**config.mk**
```make
export PLATFORM = asap7
export DESIGN_NAME = apb_slave_regbank
export DESIGN_NICKNAME = d
export VERILOG_FILES = /design/src/rtl/apb_pkg.sv /design/src/rtl/apb_wait_gen.sv /design/src/rtl/apb_slave_regbank.sv
export SDC_FILE = /design/constraint.sdc
export NUM_CORES = 1
export LEC_CHECK = 0
export BUFFER_PORTS_ARGS = -buffer_cell BUFx4_ASAP7_75t_R
export CAP_MARGIN = 5
export CELL_PAD_IN_SITES_DETAIL_PLACEMENT = 0
export CELL_PAD_IN_SITES_GLOBAL_PLACEMENT = 2
export CORE_ASPECT_RATIO = 0.5
export CORE_UTILIZATION = 45
export CORNER = BC
export DETAILED_ROUTE_END_ITERATION = 12
export GPL_TIMING_DRIVEN = 0
export HOLD_SLACK_MARGIN = 5.0
export PLACE_DENSITY = 0.95
export SYNTH_ARGS = -nofsm -noshare
export SYNTH_HDL_FRONTEND = slang
export SYNTH_HIERARCHICAL = 1
export SYNTH_MINIMUM_KEEP_SIZE = 0
export SYNTH_SLANG_ARGS = --single-unit
```
**constraint.sdc**
```tcl
# times in ps, capacitances in fF
create_clock -name pclk_i -period 420 [get_ports pclk_i]
set_clock_uncertainty 15 [all_clocks]
set_input_delay 21 -clock pclk_i [delete_from_list [all_inputs] [get_ports pclk_i]]
set_output_delay 21 -clock pclk_i [all_outputs]
set_load 3 [all_outputs]
```
**src/rtl/apb_pkg.sv**
```systemverilog
// Shared definitions for the APB completer register bank: bus widths, FSM states,
// register indices and the ID constant.
package apb_pkg;

    localparam int unsigned APB_ADDR_W = 16;
    localparam int unsigned APB_DATA_W = 32;
    localparam int unsigned MAX_REGS   = 16;
    localparam int unsigned WAIT_W     = 4;

    localparam logic [31:0] APB_ID_VALUE = 32'hA5B0_0001;

    localparam logic [3:0] REG_ID   = 4'd0;
    localparam logic [3:0] REG_WAIT = 4'd1;
    localparam logic [3:0] REG_CTRL = 4'd2;

    typedef enum logic {
        IDLE,
        ACCESS
    } apb_state_e;

endpackage

```
**src/rtl/apb_wait_gen.sv**
```systemverilog
// Loadable down-counter that stretches the ACCESS phase by a programmed number of
// wait states; done is high once the count has reached zero.
module apb_wait_gen
    import apb_pkg::*;
#(
    parameter int unsigned WIDTH = WAIT_W
) (
    input  logic             clk,
    input  logic             rst_n,
    input  logic             load,
    input  logic [WIDTH-1:0] load_val,
    input  logic             dec,
    output logic             done
);

    logic [WIDTH-1:0] cnt;

    always_ff @(posedge clk) begin
        if (!rst_n) begin
            cnt <= '0;
        end else if (load) begin
            cnt <= load_val;
        end else if (dec && (cnt != '0)) begin
            cnt <= cnt - 1'b1;
        end
    end

    assign done = (cnt == '0);

endmodule

```
**src/rtl/apb_slave_regbank.sv**
```systemverilog
// APB3 completer with a word-addressed register bank, programmable wait states and
// error response for misaligned, out-of-range or read-only accesses.
module apb_slave_regbank
    import apb_pkg::*;
#(
    parameter int unsigned         ADDR_W   = APB_ADDR_W,
    parameter int unsigned         DATA_W   = APB_DATA_W,
    parameter int unsigned         NUM_REGS = MAX_REGS,
    parameter logic [DATA_W-1:0]   ID_VALUE = APB_ID_VALUE,
    parameter logic [WAIT_W-1:0]   WAIT_RST = '0
) (
    input  logic              pclk_i,
    input  logic              prst_n_i,
    input  logic [ADDR_W-1:0] paddr_i,
    input  logic              pwrite_i,
    input  logic              psel_i,
    input  logic              penable_i,
    input  logic [DATA_W-1:0] pwdata_i,
    output logic [DATA_W-1:0] prdata_o,
    output logic              pready_o,
    output logic              pslverr_o,
    output logic [DATA_W-1:0] ctrl_o
);

    apb_state_e state, state_next;

    logic [3:0]        idx_in;
    logic              err_in;
    logic [3:0]        idx_q;
    logic              write_q;
    logic              err_q;
    logic [DATA_W-1:0] wdata_q;

    logic [WAIT_W-1:0] wait_cfg;
    logic [DATA_W-1:0] regs [MAX_REGS];
    logic [DATA_W-1:0] rd_val;

    logic load, dec, done, ready, commit;

    assign idx_in = paddr_i[5:2];
    assign err_in = (paddr_i[1:0] != 2'b00)
                 || ({1'b0, idx_in} >= 5'(NUM_REGS))
                 || (paddr_i[ADDR_W-1:6] != '0)
                 || (pwrite_i && (idx_in == REG_ID));

    apb_wait_gen #(
        .WIDTH (WAIT_W)
    ) u_wait_gen (
        .clk      (pclk_i),
        .rst_n    (prst_n_i),
        .load     (load),
        .load_val (wait_cfg),
        .dec      (dec),
        .done     (done)
    );

    always_comb begin
        state_next = state;
        load       = 1'b0;
        dec        = 1'b0;
        ready      = 1'b0;
        unique case (state)
            IDLE: begin
                if (psel_i && !penable_i) begin
                    state_next = ACCESS;
                    load       = 1'b1;
                end
            end
            ACCESS: begin
                if (psel_i && penable_i) begin
                    if (done) begin
                        ready      = 1'b1;
                        state_next = IDLE;
                    end else begin
                        dec = 1'b1;
                    end
                end else begin
                    // Master dropped the handshake: abandon the transfer silently.
                    state_next = IDLE;
                end
            end
        endcase
    end

    always_comb begin
        rd_val = regs[idx_q];
        if (idx_q == REG_ID) begin
            rd_val = ID_VALUE;
        end else if (idx_q == REG_WAIT) begin
            rd_val = DATA_W'(wait_cfg);
        end
    end

    assign commit = ready && !err_q && write_q;

    always_ff @(posedge pclk_i) begin
        if (!prst_n_i) begin
            state    <= IDLE;
            idx_q    <= '0;
            write_q  <= 1'b0;
            err_q    <= 1'b0;
            wdata_q  <= '0;
            wait_cfg <= WAIT_RST;
            for (int i = 0; i < int'(MAX_REGS); i++) begin
                regs[i] <= '0;
            end
        end else begin
            state <= state_next;
            if (load) begin
                idx_q   <= idx_in;
                write_q <= pwrite_i;
                err_q   <= err_in;
                wdata_q <= pwdata_i;
            end
            if (commit) begin
                if (idx_q == REG_WAIT) begin
                    wait_cfg <= wdata_q[WAIT_W-1:0];
                end else begin
                    regs[idx_q] <= wdata_q;
                end
            end
        end
    end

    assign pready_o  = ready;
    assign pslverr_o = ready && err_q;
    assign prdata_o  = (ready && !err_q && !write_q) ? rd_val : '0;
    assign ctrl_o    = regs[REG_CTRL];

endmodule
```
==> results of run 1 <==
==> logic make-up after synthesis <==
kind of cell,count (synthesis)
simple gates,936
compound gates,886
buf+inv,556
flops,531
==> how the worst min path moves through the flow <==
stage                  from           endpoint  depth (start not counted)
2_1_floorplan      prst_n_i  u_wait_gen/cnt[3]                          1
3_3_place_gp    regs[10][0]        regs[10][0]                          2
4_1_cts        pwdata_i[25]        wdata_q[25]                          7
3_5_place_dp    regs[10][3]        regs[10][3]                          2
6_report        pwdata_i[1]         wdata_q[1]                          7
5_1_grt        pwdata_i[20]        wdata_q[20]                          7
==> flip-flops by register name, indices dropped and copies added, names as in the netlist, named ones only <==
register        cells
err_q               1
idx_q               4
regs              480
state               1
u_wait_gen/cnt      4
wait_cfg            4
wdata_q            32
write_q             1
==> metal layers <==
layer | vias to the layer above | global-route usage [%]
M7 | - | 0
M5 | 4 | 1.54
M4 | 226 | 7.05
M2 | 16571 | 34.0
M1 | 10680 | -
M3 | 2391 | 25.9
M6 | 0 | 0.114
==> placed cells by master, fill, tap and decap left out, types with 3 or more instances in the layout <==
| cell type | netlist | routed |
|---|---|---|
| AND2x2 | 42 | 42 |
| AND2x4 | 13 | 13 |
| AND3x1 | 38 | 38 |
| AND4x1 | 6 | 6 |
| AO21x1 | 111 | 111 |
| AO221x1 | 23 | 23 |
| AOI211x1 | 6 | 6 |
| AOI21x1 | 4 | 4 |
| BUFx16f | 0 | 24 |
| BUFx2 | 225 | 433 |
| BUFx3 | 39 | 39 |
| BUFx4 | 0 | 118 |
| BUFx4f | 0 | 6 |
| BUFx6f | 58 | 58 |
| BUFx8 | 0 | 3 |
| DFFHQNx1 | 531 | 531 |
| INVx1 | 233 | 233 |
| INVx3 | 1 | 5 |
| NAND2x1 | 236 | 236 |
| NAND3x1 | 5 | 5 |
| NOR2x1 | 11 | 11 |
| OA211x2 | 212 | 212 |
| OA21x2 | 38 | 38 |
| OAI21x1 | 487 | 487 |
| OR2x2 | 16 | 16 |
| OR3x1 | 555 | 555 |
| OR4x1 | 10 | 10 |
==> worst min-delay path: stages <==
cell	delay, ps
BUFx2	10
BUFx2	12
BUFx2	12
BUFx4	17
BUFx2	13
OA211x2	20
BUFx2	13
==> area by class of cell <==
type	instances	area [um^2]
inverters	234	10.3
plain buffers	322	28.3
flip-flops and latches	531	155
clock buffers	40	10.1
well taps	188	5.48
fillers	4329	408
clock inverters	4	0.292
multi-input cells	1822	184
repair buffers	322	26.9
==> power breakdown <==
part           switching (mW)  total, mW  internal, mW
clock network           0.676       1.35         0.674
logic                   0.327      0.544         0.217
registers             0.00526       1.92          1.91
==> impl_metrics.ini, run 1 <==
[detailed_routing]
top_layer = M6
viasPerCell = 8.63
wl_m3_um = 5070
drt-total-wl_um = 11600
antenna_left = 0
avgRoutedWirePerCell_um = 3.36
route.m4.wl_um = 1960
vias = 29872
drc = 0
drtIter0Drc = 749
m2_length_um = 4390
drt_first_pass_iters = 4

[finish]
utilization_pct = 50.7
final_area_um2 = 421
diodes = 0
drive_above_1_share_pct = 31.0
stdcell_count = 3463
fin_nets = 3312
area_delta_synth_final_pct = 11.3

[grt]
gr-total-overflow = 0
grt_max_degree = 27
grt_pass1_wl_um = 16200
grtUsageTotal_pct = 14.0
grt_pass1_vias = 25451

[synth]
synth-seq-cells = 531
synth_area_leaders = DFFHQNx1 (41%), OAI21x1 (15%), OR3x1 (13%), OA211x2 (6.5%), NAND2x1 (5.5%)
synth_common_cells = OR3x1 (555), DFFHQNx1 (531), OAI21x1 (487)
yosysWarnings = 33
synth.avg_cell_area_um2 = 0.130
synth.most_common_cell = OR3x1
yosysSeqAreaShare_pct = 41.0
yosysTopAreaCellShare_pct = 41.0
synth_flop_cell = DFFHQNx1
synth_compound_area_share_pct = 26.7
syn_area_um2 = 378
synthCells = 2909
synth_xor_area_share_pct = 0
synth_comb_area_leader = compound AO/OA/AOI/OAI gates
synth-simple-area-share_pct = 22.1
synthArstFlopShare_pct = 0
synthAdderAreaFrac_pct = 0
yosys.area.top_type = DFFHQNx1
syn_nets = 2962
synth.distinct_cells = 31

[clock_network]
cts.reportedPaths.clkPinSlew_ps = 24
cts-root-buf = BUFx8
worstSkewPairLatency_ps = 81
clock_path_buffers = 3
htreeDepth = 1
cts_tree = built
ctsHoldBuffers = 204
cts_resized = 0
cts_sinks = 531
cts_buffers = 26
cts_setup_buffers = 0

[critical_path]
cp_common_cell = AO21x1
reg2reg_to = regs[6][8]
path_buf_inv = 5
r2r_cells = 7
required_ps = 384
r2r-start = u_wait_gen/cnt[1]
cpPeakStageDelay_ps = 39
endpoint = prdata_o[16]
reg2reg_slack_ps = 119
worstPathArrival_ps = 364
path_depth = 10
path_delay_family = buffers and inverters
worstPathCellList = BUFx3, INVx3, BUFx2, BUFx2, AO21x1, AO21x1, AO21x1, NAND3x1, AND3x1, BUFx4
cpMaxStageDelayCell = DFFHQNx1
worstSetupPathType = flip-flop to primary output
critPathMaxFanout = 10
start_kind = flip-flop
end_kind = primary output

[floorplan]
die_h_um = 22.5
die_x_um = 43.0
dieArea_um2 = 966
start_util_pct = 45.6
ios = 119
rows = 75
coreArea_um2 = 829

[timing]
rsz0062_at_grt = no
max-slew-margin-rel_pct = 70.9
min_period_ps = 400
fmax_ghz = 2.50
holdWs_ps = 8.83
hold_viol = 0
final_max_slew_viol_count = 0
fin_ws_ps = 20.0
finalSetupViolCount = 0
fin_setup_tns_ps = 0
tightest_slew_ps = 93.1
period_share_pct = 95.2

[place]
dpl.hpwl_um = 8710
placed_area_um2 = 395
place_congestion = 0.639
dp.cells = 3215
io_buffers = 118
place_ws_ps = 121

[power_and_ir_drop]
finalPower_mw = 3.81
power_density_nw_per_um2 = 9070
static-leakage-power_nw = 282
vdd_ir_drop_max_uv = 4040

[outcome]
status = finished, final reports clean

[job]
drv_cap = 0

[min_path]
hold_path.class = input port to flip-flop
Note: power is estimated with default switching activity, not from simulation.
==> run 2: changes to the inputs <==
- BUFFER_PORTS_ARGS: -buffer_cell BUFx4_ASAP7_75t_R -> default
- CORE_UTILIZATION: 45 -> 46
- DONT_BUFFER_PORTS: default -> 1
==> impl_metrics.ini, run 2 (same netlist as run 1, synthesis figures left out) <==
[outcome]
status = finished, final reports clean

[floorplan]
rows = 74
die_x_um = 42.5
coreArea_um2 = 809
start_util_pct = 46.7
dieArea_um2 = 947
die_h_um = 22.3
ios = 119

[critical_path]
r2r_cells = 7
worstPathArrival_ps = 350
worstSetupPathType = flip-flop to primary output
path_depth = 9
start_kind = flip-flop
worstPathCellList = BUFx3, INVx3, BUFx2, BUFx2, AO21x1, AO21x1, AO21x1, NAND3x1, AND3x1
cpMaxStageDelayCell = DFFHQNx1
required_ps = 384
cp_common_cell = AO21x1
critPathMaxFanout = 10
cpPeakStageDelay_ps = 38
end_kind = primary output
path_buf_inv = 4
path_delay_family = buffers and inverters

[finish]
layout_common_cells = OR3x1 (555), DFFHQNx1 (531), BUFx2 (489)
fin_nets = 3250
largest-register = regs
drive_above_1_share_pct = 29.6
fillers = 4182
utilization_pct = 51.0
diodes = 0
reg_top3 = regs x480, wdata_q x32
area_delta_synth_final_pct = 9.28
mostFrequentLayoutCell = OR3x1
regArea_um2 = 155
multi_input_area_um2 = 184
largest_reg_flops = 480

[grt]
grt_pass1_vias = 25207
grt_pass1_wl_um = 16300
gr-total-overflow = 0
grtUsageTotal_pct = 14.2
grt_max_degree = 28

[timing]
tightest_slew_ps = 94.8
hold_viol = 0
max-slew-margin-rel_pct = 70.4
fin_setup_tns_ps = 0
final_max_slew_viol_count = 0
finalSetupViolCount = 0
fmax_ghz = 2.59
rsz0062_at_grt = no
min_period_ps = 386
period_share_pct = 92.0

[detailed_routing]
viasPerCell = 8.77
drt_first_pass_iters = 4
antenna_left = 0
drtIter0Drc = 762
drc = 0
vias = 29801
avgRoutedWirePerCell_um = 3.41
drt-total-wl_um = 11600

[place]
io_buffers = 0
dpl.hpwl_um = 8640
place_congestion = 0.636

[clock_network]
cts.reportedPaths.clkPinSlew_ps = 17
clock_path_buffers = 3
cts-root-buf = BUFx8
cts_sinks = 531
cts_setup_buffers = 0
cts_buffers = 25
htreeDepth = 1
worstSkewPairLatency_ps = 79
cts_tree = built

[job]
drv_cap = 0

[power_and_ir_drop]
static-leakage-power_nw = 274
vdd_ir_drop_max_uv = 3420
power_density_nw_per_um2 = 9270

[min_path]
hold_path.class = input port to flip-flop
hold_depth = 7
==> run 2: cell types whose count changed in the layout (fill, tap and decap cells not counted) <==
cell and change:
BUFx2 +56, BUFx12 +5, INVx3 -2, BUFx16f -2, BUFx4f -2, INVx6 +1, BUFx4 -118
==> run 2: worst register-to-register path, stage by stage, from the launching register on <==
cell      delay [ps]
DFFHQNx1          52
AND4x2            39
AND5x2            39
AND4x1            38
BUFx6f            23
NAND2x1           23
BUFx6f            28
OAI21x1           15
==> run 2: final timing paths <==
| check | end | slack (ps) | from |
|---|---|---|---|
| worst max register to register | regs[7][8] | 128 | u_wait_gen/cnt[1] |
| worst min register to register | regs[10][1] | 27 | regs[10][1] |
| worst min-delay path | wdata_q[3] | 9 | pwdata_i[3] |
| worst max-delay path | prdata_o[18] | 34 | flip-flop |
==> run 2: routing by layer <==
layer  GRT usage [%]  share of wire [%]  wire length (um)
M2              35.1                 39              4490
M3              26.2                 44              5060
M4              6.90                 16              1830
M5              1.56                1.9               222
M6                 0                  0                 0
M7                 0                  0                 0
==> run 2: where the power goes <==
group | internal, mW | leakage, nW | switching (mW) | total (mW)
combinational | 0.213 | 176 | 0.329 | 0.542
clock | 0.695 | 10.4 | 0.671 | 1.37
sequential | 1.91 | 87.5 | 0.00535 | 1.92
total | 2.82 | 274 | 1.01 | 3.83
==> run 2: area by class of cell <==
cell class,count,area share [%]
multi-input combinational,1822,44.7
tap,186,1.31
clock buffer,40,2.50
inverter,234,2.49
buffer,322,6.85
sequential,531,37.5
clock inverter,3,0.0636
timing repair buffer,261,4.61
==> run 2: repair_timing <==
action | 4_1_cts | 5_1_grt
gates resized for setup | 0 | 0
hold buffers | 261 | 0
endpoints found under the hold margin | 309 | 0
==> run 2: stage by stage <==
| step | power, mW | worst slack, ps | cells | hold slack, ps | cell area (um^2) |
|---|---|---|---|---|---|
| 5_1_grt | 3.88 | 34.5 | 3399 | 5.31 | 413 |
| 2_1_floorplan | 2.36 | 178 | 2909 | 13.2 | 378 |
| 6_report | 3.83 | 33.6 | 3399 | 9.20 | 413 |
| 3_5_place_dp | 2.46 | 133 | 3095 | 15.0 | 383 |
| 4_1_cts | 3.81 | 44.5 | 3399 | 5.26 | 413 |
| 3_3_place_gp | 2.46 | 133 | 3095 | 14.9 | 383 |
==> run 3: changes to the inputs <==
- RECOVER_POWER: default -> 25
==> impl_metrics.ini, run 3 (same netlist as run 1, synthesis figures left out) <==
[floorplan]
coreArea_um2 = 809
start_util_pct = 46.7
die_h_um = 22.3
ios = 119
rows = 74
dieArea_um2 = 947
die_x_um = 42.5

[place]
dpl.hpwl_um = 8640
io_buffers = 0
place_congestion = 0.636
place_ws_ps = 133

[power_and_ir_drop]
pwr-share-clk_pct = 35.7
p_sw_share_pct = 26.3
vdd_ir_drop_max_uv = 3390
power.switching_mw = 1.00
p_seq_share_pct = 50.2
internal-power_mw = 2.82
combPwrFrac_pct = 14.1
power_density_nw_per_um2 = 9290
static-leakage-power_nw = 273

[job]
drv_cap = 0

[detailed_routing]
viasPerCell = 8.75
route.m4.wl_um = 1810
drc = 0
drt-total-wl_um = 11600
avgRoutedWirePerCell_um = 3.41
drt_first_pass_iters = 4
wl_m3_um = 5050
antenna_left = 0
drtIter0Drc = 805
m2_length_um = 4510
vias = 29744

[grt]
grt_util_m2_pct = 35.1
grt_pass1_wl_um = 16300
busiest_layer = M2
use_m4_pct = 6.90
m3_usage_pct = 26.2
grtUsageTotal_pct = 14.2
grt_pass1_vias = 25207
gr-total-overflow = 0
grt_max_degree = 28

[clock_network]
worstSkewPairLatency_ps = 80
cts-root-buf = BUFx8
htreeDepth = 1
cts_buffers = 25
cts_sinks = 531
clock_path_buffers = 3
cts.reportedPaths.clkPinSlew_ps = 17
cts_setup_buffers = 0
cts_tree = built
cts_resized = 0

[finish]
area_delta_synth_final_pct = 9.00
drive_above_1_share_pct = 29.5
layout_common_cells = OR3x1 (555), DFFHQNx1 (531), BUFx2 (497)
largest_reg_flops = 480
fin_nets = 3250
mostFrequentLayoutCell = OR3x1
reg_top3 = regs x480, wdata_q x32
diodes = 0
largest-register = regs

[timing]
fin_ws_ps = 32.8
finalSetupViolCount = 0
fmax_ghz = 2.58
rsz0062_at_grt = no
hold_viol = 0
min_period_ps = 387
max-slew-margin-rel_pct = 69.4
fin_setup_tns_ps = 0
final_max_slew_viol_count = 0
tightest_slew_ps = 98.0
period_share_pct = 92.2

[critical_path]
critPathMaxFanout = 10
worstSetupPathType = flip-flop to primary output
reg2reg_to = regs[7][2]
required_ps = 384
reg2reg_slack_ps = 108
worstPathArrival_ps = 351
end_kind = primary output
r2r-start = u_wait_gen/cnt[2]
r2r_cells = 7
start_kind = flip-flop

[min_path]
worstHoldStart = pwdata_i[3]
hold_depth = 7
min_to = wdata_q[3]
hold_path.class = input port to flip-flop

[outcome]
status = finished, final reports clean
==> run 3: layer usage <==
layer / part of all wire (%) / vias up
M1: - / 10556
M2: 39 / 16718
M3: 44 / 2255
M4: 16 / 213
M5: 1.9 / 2
M6: 0 / 0
M7: 0 / -
==> run 3: worst max-delay path by stage <==
| stage | cells after the start | startpoint | endpoint | slack, ps |
|---|---|---|---|---|
| CTS | 9 | flip-flop | prdata_o[18] | 45 |
| finish | 9 | flip-flop | prdata_o[18] | 33 |
| global placement | 9 | flip-flop | prdata_o[18] | 133 |
| detailed placement | 9 | flip-flop | prdata_o[18] | 133 |
| floorplan | 8 | u_wait_gen/cnt[1] | regs[7][1] | 178 |
| global route | 9 | flip-flop | prdata_o[16] | 34 |
==> run 3: stage by stage <==
step / std cells / hold WS, ps / utilization [%] / instance area, um^2 / power [mW]
finish: 3399 / 8.92 / 50.9 / 412 / 3.83
global route: 3399 / 5.31 / 50.9 / 412 / 3.88
CTS: 3399 / 5.26 / 51.0 / 413 / 3.81
detailed placement: 3095 / 15.0 / 47.4 / 383 / 2.46
global placement: 3095 / 14.9 / 47.4 / 383 / 2.46
floorplan: 2909 / 13.2 / - / 378 / 2.36
==> run 3: cell type report <==
cell class / instances / area [um^2]
plain buffers: 322 / 27.9
clock buffers: 40 / 10.3
clock inverters: 3 / 0.262
fillers: 4196 / 397
inverters: 234 / 10.3
multi-input cells: 1822 / 184
flip-flops and latches: 531 / 155
well taps: 186 / 5.42
repair buffers: 261 / 19.0
==> run 3: what timing repair did <==
action	in CTS	in global routing
endpoints found under the hold margin	309	0
endpoints found under the setup margin	0	0
hold buffers	261	0
==> run 3: critical path, cell delays in order (launching register included) <==
cell      delay, ps
DFFHQNx1         38
BUFx3            22
INVx3            18
BUFx2            31
BUFx2            30
AO21x1           24
AO21x1           15
AO21x1           22
NAND3x1          17
AND3x1           32
==> run 3: power by group through the flow <==
| stage | clock network [mW] | registers, mW | logic (mW) |
|---|---|---|---|
| finish | 1.37 | 1.92 | 0.540 |
| global route | 1.42 | 1.92 | 0.552 |
| CTS | 1.36 | 1.92 | 0.528 |
| detailed placement | 0 | 1.99 | 0.469 |
| global placement | 0 | 1.99 | 0.468 |
| floorplan | 0 | 1.99 | 0.369 |
